==> src/rtl/chunk_shift_accumulator.sv <==
// Serial shift-and-add multiplier over the chunked value from the division stage.
// Optional build macro CHUNK_CHECK_EN: flags chunk weights that disagree with the running bit position.
module chunk_shift_accumulator #(
  parameter int OP_W   = 8,
  parameter int CHUNKS = 6,
  parameter int RES_W  = 12 + OP_W
) (
  input  logic             clk,
  input  logic             reset,
  input  logic             in_valid,
  output logic             in_ready,
  input  logic [3:0]       n,
  input  logic [5:0]       divisionBit,
  input  logic [17:0]      divisionOut,
  input  logic [23:0]      divisionWeight,
  input  logic [OP_W-1:0]  operand,
  output logic             out_valid,
  input  logic             out_ready,
  output logic [RES_W-1:0] result,
  output logic             err,
  output logic             busy
);

  typedef enum logic [1:0] {IDLE, ACC, DONE} state_t;

  state_t           state;
  logic [3:0]       nReg;
  logic [5:0]       bitReg;
  logic [17:0]      outReg;
  logic [23:0]      weightReg;
  logic [OP_W-1:0]  opReg;
  logic [2:0]       idx;
  logic [4:0]       pos;
  logic [RES_W-1:0] acc;
  logic             errAcc;

  logic             curBit;
  logic [2:0]       curChunk;
  logic [3:0]       curWeight;
  logic [RES_W-1:0] partial;
  logic [4:0]       nextPos;
  logic             lastChunk;
  logic             badN;

  // Select the current chunk; a 2-bit chunk ignores whatever sits in its MSB slot.
  always_comb begin
    curBit    = 1'b0;
    curChunk  = 3'd0;
    curWeight = 4'd0;
    for (int i = 0; i < CHUNKS; i++) begin
      if (idx == i[2:0]) begin
        curBit    = bitReg[i];
        curChunk  = bitReg[i] ? outReg[3*i +: 3] : {1'b0, outReg[3*i +: 2]};
        curWeight = weightReg[4*i +: 4];
      end
    end
    partial   = RES_W'(curChunk) * RES_W'(opReg);
    nextPos   = pos + (curBit ? 5'd3 : 5'd2);
    lastChunk = (nextPos >= {1'b0, nReg}) || (idx == 3'(CHUNKS - 1));
    badN      = (n < 4'd5) || (n > 4'd12);
  end

  always_ff @(posedge clk) begin
    if (reset) begin
      state     <= IDLE;
      in_ready  <= 1'b1;
      out_valid <= 1'b0;
      result    <= '0;
      err       <= 1'b0;
      busy      <= 1'b0;
      nReg      <= '0;
      bitReg    <= '0;
      outReg    <= '0;
      weightReg <= '0;
      opReg     <= '0;
      idx       <= '0;
      pos       <= '0;
      acc       <= '0;
      errAcc    <= 1'b0;
    end else begin
      case (state)
        IDLE: begin
          if (in_valid) begin
            nReg      <= n;
            bitReg    <= divisionBit;
            outReg    <= divisionOut;
            weightReg <= divisionWeight;
            opReg     <= operand;
            idx       <= '0;
            pos       <= '0;
            acc       <= '0;
            errAcc    <= badN;
            err       <= 1'b0;
            in_ready  <= 1'b0;
            busy      <= 1'b1;
            state     <= badN ? DONE : ACC;
          end
        end
        ACC: begin
          acc <= acc + (partial << curWeight);
          pos <= nextPos;
          idx <= idx + 3'd1;
`ifdef CHUNK_CHECK_EN
          if ({1'b0, curWeight} != pos) errAcc <= 1'b1;
`endif
          if (lastChunk) state <= DONE;
        end
        DONE: begin
          // First DONE cycle publishes the result; afterwards wait for the handshake.
          if (!out_valid) begin
            out_valid <= 1'b1;
            result    <= acc;
            err       <= errAcc;
          end else if (out_ready) begin
            out_valid <= 1'b0;
            in_ready  <= 1'b1;
            busy      <= 1'b0;
            state     <= IDLE;
          end
        end
        default: state <= IDLE;
      endcase
    end
  end

endmodule

==> config.mk <==
export PLATFORM = ihp-sg13g2
export DESIGN_NAME = chunk_shift_accumulator
export DESIGN_NICKNAME = d
export VERILOG_FILES = /design/src/rtl/chunk_shift_accumulator.sv
export SDC_FILE = /design/constraint.sdc
export NUM_CORES = 1
export LEC_CHECK = 0
export ABC_AREA = 0
export BUFFER_PORTS_ARGS = -buffer_cell sg13g2_buf_4
export CORE_MARGIN = 24
export CORE_UTILIZATION = 60
export DETAILED_ROUTE_END_ITERATION = 8
export GPL_ROUTABILITY_DRIVEN = 0
export PLACE_DENSITY = 0.82
export SETUP_SLACK_MARGIN = 0.05
export SYNTH_ARGS = -nofsm -noshare
export SYNTH_HDL_FRONTEND = slang
export SYNTH_SLANG_ARGS = --single-unit
==> constraint.sdc <==
create_clock -name clk -period 5.32 [get_ports clk]
set_input_delay 0 -clock clk [delete_from_list [all_inputs] [get_ports clk]]
set_output_delay 0 -clock clk [all_outputs]
set_load 0.05 [all_outputs]
==> results.yml, run 1 <==
synth:
  syn_inst: 1098
  synth-seq-area-share: 0.379
  ys_top_cells_by_count: "nand2_1, a21oi_1, dfrbpq_1"
  yosys_warnings: 1
  ys_ff_latch: 115
  syn_area_um2: 14900
  synth_most_common_cell: "nand2_1"
  yosysTopAreaCellShare: 0.379
  ys_types: 38
  yosys.area.top_type: "dfrbpq_1"
  synth.avg_cell_area_um2: 13.6
  synth_flop_cell: "dfrbpq_1"
  synth_area_leaders: "dfrbpq_1, nand2_1, a21oi_1, nor2_1, o21ai_1"
pwr:
  power_mw: 2.96
  p_leak_nw: 470
  p_sw_uw: 637
  power.share.sequential: 0.434
  clkPwrFrac: 0.422
  irDropWorstVdd_mv: 3.86
  power.internal_mw: 2.32
  p_comb_frac: 0.145
  pwr_density_cell_nw_per_um2: 153
  switching_share: 0.215
floorplan:
  fp.dieH_um: 205
  coreArea_um2: 24400
  ioPinCount: 88
  start_util: 0.610
  fp-row-count: 41
  taps: 0
  die_area_um2: 42200
  die_x_um: 205
final_layout:
  fin_area_um2: 19400
  fillers: 968
  antenna_cells: 0
  drive_gt1_frac: 0.108
  syn2layout_area_growth_pct: 30.1
  fin_nets: 1464
detailed_routing:
  ant_nets: 0
  routed_via_density: 6.05
  drtIter0Drc: 570
  drt-metal2-wl_um: 18000
  top_layer: "Metal5"
  wl_um: 32800
  via_count: 8542
  wl_metal3_um: 13000
  wire_per_inst_um: 23.3
  metal4_length_um: 1680
  firstDrtPassIters: 5
  route.detailed.drc: 0
run_status:
  violations: "fanout limit"
  status: "complete, but fails checks"
clocking:
  postCtsSetupBuffers: 0
  h-tree-depth: 5
  cts_buffer_depth: 3
  cts_tree: "built"
  ctsHoldBuffers: 65
  clock-root-buffer: "buf_8"
  clkSlewWorstSetupHoldPaths_ns: 0.02
  clkSinkCount: 115
  insertion_delay_ns: 0.38
  cts_buffers: 49
  post_cts_resized: 0
timing:
  max_freq_ghz: 0.209
  finalSetupTns_ns: 0
  rsz0062_at_grt: "no"
  fin_hold_ws_ns: 0.184
  drv_fanout: 1
  fin_ws_ns: 0.535
  finalCritPeriodShare: 0.900
  drv_slew: 0
  setup_viol: 0
  skew_ns: 0.0242
  hold_viol: 0
  max_slew.worst_pin.slew_ns: 0.477
  slew_headroom: 0.810
  min_period_ns: 4.79
global_route:
  grt_util_all_layers: 0.106
  antenna_found_initial: 0
  first_global_vias: 8449
  grt-ovfl-total: 0
  grt_first_pass_wirelength_um: 53400
  grt_start_max_net_pins: 17
worst_setup_path:
  setup.worst_path.class: "reg2reg"
  required_ns: 5.57
  critPathLaunchType: "register"
  crit_path_max_incr_delay_ns: 0.30
  worstPathArrival_ns: 5.04
  path_max_fanout: 8
  cp-end-kind: "register"
  crit_slowest_cell: "mux4_1"
place:
  port_buffers: 87
  place_area_um2: 16700
  place_ws_ns: 0.666
  dp_hpwl_um: 23400
min_path:
  hp-class: "in2reg"
flow_run:
  drv_cap: 0
[cell type report]
type	count	area, µm²	share of cell area
Inverter	35	192	0.00994
Clock inverter	13	70.8	0.00366
Clock buffer	49	1500	0.0777
Timing Repair Buffer	230	2890	0.149
Multi-Input combinational cell	854	8220	0.425
Tie cell	115	835	0.0431
Sequential cell	115	5630	0.291
[cell usage in the layout, fill, tap and decap left out, drive strengths merged]
cell type,netlist,layout
a22oi,41,41
and2,44,44
mux4,7,7
mux2,22,22
a221oi,21,21
nor4,7,7
nand2b,22,22
inv,35,48
or4,3,3
or3,4,4
and3,9,9
buf,93,214
tiehi,1,115
nand2,221,221
nor3,20,20
and4,8,8
nor2b,20,20
dlygate4sd3,0,65
o21ai,70,70
xor2,7,7
or2,14,14
nand4,6,6
nor2,98,98
a21o,19,19
xnor2,22,22
a21oi,144,144
nand3,16,16
dfrbpq,115,115
nand3b,9,9
[worst paths after layout]
check        slack, ns                      end  depth (start not counted)                    from
max               0.53     acc[19]$_SDFFE_PP0P_                         27     idx[2]$_SDFFE_PP0P_
min               0.18  outReg[10]$_SDFFE_PP0P_                          4         divisionOut[10]
max reg2reg       0.53     acc[19]$_SDFFE_PP0P_                         27     idx[2]$_SDFFE_PP0P_
min reg2reg       0.30   result[9]$_SDFFE_PP0P_                          2  result[9]$_SDFFE_PP0P_
[worst max-delay path: cells and delay by family (launching register included)]
kind,cells,cell delay [ns]
buffers and inverters,4,0.74
AO/OA/AOI/OAI,11,1.69
AND/OR/NAND/NOR,8,1.21
multiplexers,2,0.49
XOR/XNOR,2,0.33
flip-flops,1,0.23
[flip-flops by register name, summed over array words and instances (netlist names), 2 cells and up]
name       cells
acc           20
bitReg         6
idx            3
nReg           4
opReg          8
outReg        18
pos            5
result        20
state          2
weightReg     24
[layer usage]
layer / GRT usage / up-vias
Metal1: - / 4349
Metal3: 0.151 / 319
Metal2: 0.285 / 3865
Metal4: 0.00420 / 9
Metal5: 0 / -
[power groups by stage]
| stage | clock network [mW] | registers [mW] | logic [mW] |
|---|---|---|---|
| finish | 1.25 | 1.28 | 0.428 |
| global route | 1.30 | 1.29 | 0.471 |
| CTS | 1.25 | 1.28 | 0.415 |
| detailed placement | 0 | 1.29 | 0.380 |
| global placement | 0 | 1.29 | 0.373 |
| floorplan | 0 | 1.28 | 0.280 |
[cell families (layout without fill, tap and decap cells)]
family	after synthesis	count (layout)	synth area share
simple gates	501	501	0.281
compound gates	295	295	0.199
buf+inv	128	327	0.0681
flops	115	115	0.379
xor+xnor	29	29	0.0283
mux	29	29	0.0448
other cells	1	115	0.000488
[per-stage QoR]
step                       util  instances
after floorplan               -       1212
after global placement    0.685       1284
after detailed placement  0.685       1284
after CTS                 0.793       1411
after global routing      0.793       1411
final                     0.793       1411
Note: power is estimated with default switching activity, not from simulation.
==> run 2, diff against run 1 <==
--- a/config.mk
+++ b/config.mk
@@ -9,4 +9,6 @@
 export BUFFER_PORTS_ARGS = -buffer_cell sg13g2_buf_4
+export CORE_ASPECT_RATIO = 1.75
 export CORE_MARGIN = 24
 export CORE_UTILIZATION = 60
+export CTS_CLUSTER_DIAMETER = 60
 export DETAILED_ROUTE_END_ITERATION = 8
--- a/constraint.sdc
+++ b/constraint.sdc
@@ -3,2 +3,2 @@
 set_output_delay 0 -clock clk [all_outputs]
-set_load 0.05 [all_outputs]
+set_load 0.01 [all_outputs]
==> results.yml, run 2 (synthesis results as in run 1) <==
run_status:
  status: "complete, but fails checks"
  violations: "fanout limit"
floorplan:
  coreArea_um2: 24200
  fp.dieH_um: 256
  start_util: 0.615
  taps: 0
  fp-row-count: 54
  die_area_um2: 42800
  die_x_um: 167
  ioPinCount: 88
worst_setup_path:
  reg2reg_setup_slack_ns: 0.53
  path_max_fanout: 7
  r2r-end: "acc[19]$_SDFFE_PP0P_"
  crit_end: "acc[19]$_SDFFE_PP0P_"
  crit_path_max_incr_delay_ns: 0.29
  setup.worst_path.class: "reg2reg"
  crit_start: "idx[1]$_SDFFE_PP0P_"
  crit_slowest_cell: "a221oi_1"
  cp_common_cell: "a221oi_1"
  rr_worst_depth: 25
  critPathBufInv: 2
  crit_cells: 25
  critPathLaunchType: "register"
  cp-end-kind: "register"
  worstPathArrival_ns: 5.03
  cp_top_family: "compound AO/OA/AOI/OAI gates"
  r2r_start: "idx[1]$_SDFFE_PP0P_"
  required_ns: 5.56
clocking:
  h-tree-depth: 5
  clkSlewWorstSetupHoldPaths_ns: 0.03
  cts_buffer_depth: 3
  cts_tree: "built"
  insertion_delay_ns: 0.37
  clkSinkCount: 115
  postCtsSetupBuffers: 0
  clock-root-buffer: "buf_8"
  cts_buffers: 49
timing:
  finalCritPeriodShare: 0.901
  setup_viol: 0
  drv_slew: 0
  finalSetupTns_ns: 0
  hold_viol: 0
  min_period_ns: 4.79
  drv_fanout: 1
  max_slew.worst_pin.slew_ns: 0.496
  slew_headroom: 0.802
  skew_ns: 0.0144
  max_freq_ghz: 0.209
  rsz0062_at_grt: "no"
  fin_ws_ns: 0.526
final_layout:
  regMostFlops: "weightReg"
  fin_util: 0.802
  largest_register_ff_count: 24
  mostFrequentLayoutCell: "nand2_1"
  antenna_cells: 0
  reg.largest.list: "weightReg x24, acc x20, result x20"
  most-common-layout-cells: "nand2_1, a21oi_1, dfrbpq_1, tiehi, nor2_1"
  drive_gt1_frac: 0.107
  fin_cells: 1415
  fillers: 950
  syn2layout_area_growth_pct: 30.5
  fin_nets: 1468
flow_run:
  drv_cap: 0
place:
  port_buffers: 87
  dp_hpwl_um: 25200
  place_ws_ns: 0.702
  placedCellCount: 1284
global_route:
  grt_first_pass_wirelength_um: 58800
  grt_util_all_layers: 0.119
  antenna_found_initial: 0
  grt-ovfl-total: 0
  grt_start_max_net_pins: 17
  first_global_vias: 8442
detailed_routing:
  via_count: 9153
  wire_per_inst_um: 27.0
  routed_via_density: 6.47
  ant_nets: 0
  route.detailed.drc: 0
  wl_metal3_um: 12500
  drt-metal2-wl_um: 20500
  drtIter0Drc: 713
  firstDrtPassIters: 5
  metal4_length_um: 5120
  wl_um: 38200
pwr:
  p_leak_nw: 453
  pwr_density_cell_nw_per_um2: 155
  power_mw: 3.01
  irDropWorstVdd_mv: 2.46
min_path:
  hp-class: "in2reg"
-- run 2: cell types whose count changed in the layout (fill, tap and decap cells not counted), sizes merged --
| cell | before | now |
|---|---|---|
| dlygate4sd3 | 65 | 69 |
-- run 2: area by class of cell --
cell class | count | area [µm²] | share of cell area
clock buffers | 49 | 1500 | 0.0775
clock inverters | 13 | 70.8 | 0.00364
tie cells | 115 | 835 | 0.0430
inverters | 35 | 192 | 0.00991
repair buffers | 234 | 2960 | 0.152
flip-flops and latches | 115 | 5630 | 0.290
multi-input cells | 854 | 8220 | 0.424
-- run 2: how the worst min path moves through the flow --
| stage | endpoint | from | slack [ns] | cells after the start |
|---|---|---|---|---|
| 2_1_floorplan | bitReg[0]$_SDFFE_PP0P_ | divisionBit[0] | 0.11 | 2 |
| 3_3_place_gp | err$_SDFFE_PP0P_ | reset | 0.16 | 2 |
| 3_5_place_dp | err$_SDFFE_PP0P_ | reset | 0.16 | 2 |
| 4_1_cts | err$_SDFFE_PP0P_ | reset | 0.13 | 3 |
| 5_1_grt | err$_SDFFE_PP0P_ | reset | 0.15 | 3 |
| 6_report | err$_SDFFE_PP0P_ | reset | 0.17 | 3 |
-- run 2: per-layer routing --
| layer | global-route usage | up-vias | share of wire |
|---|---|---|---|
| Metal5 | 0 | - | 0.0018 |
| Metal1 | - | 4359 | - |
| Metal3 | 0.135 | 628 | 0.33 |
| Metal2 | 0.344 | 4156 | 0.54 |
| Metal4 | 0.0266 | 10 | 0.13 |
-- run 2: what timing repair did --
item / CTS / global route
resized for setup: 0 / 0
endpoints found under the hold margin: 72 / 0
hold buffers: 69 / 0
-- run 2: where the power goes --
part	switching (mW)	total, mW	internal (mW)
sequential	0.0360	1.29	1.25
combinational	0.267	0.444	0.177
clock	0.383	1.28	0.897
-- run 2: tightest hold or removal path, cell delays in order --
cell           delay, ns
dlygate4sd3_1       0.36
buf_4               0.11
nor2_1              0.04
-- run 2: metrics by stage --
step	hold WS, ns	cell area, µm²
after floorplan	0.106	15700
after global placement	0.158	16700
after detailed placement	0.164	16700
after CTS	0.130	19400
after global routing	0.152	19400
final	0.174	19400
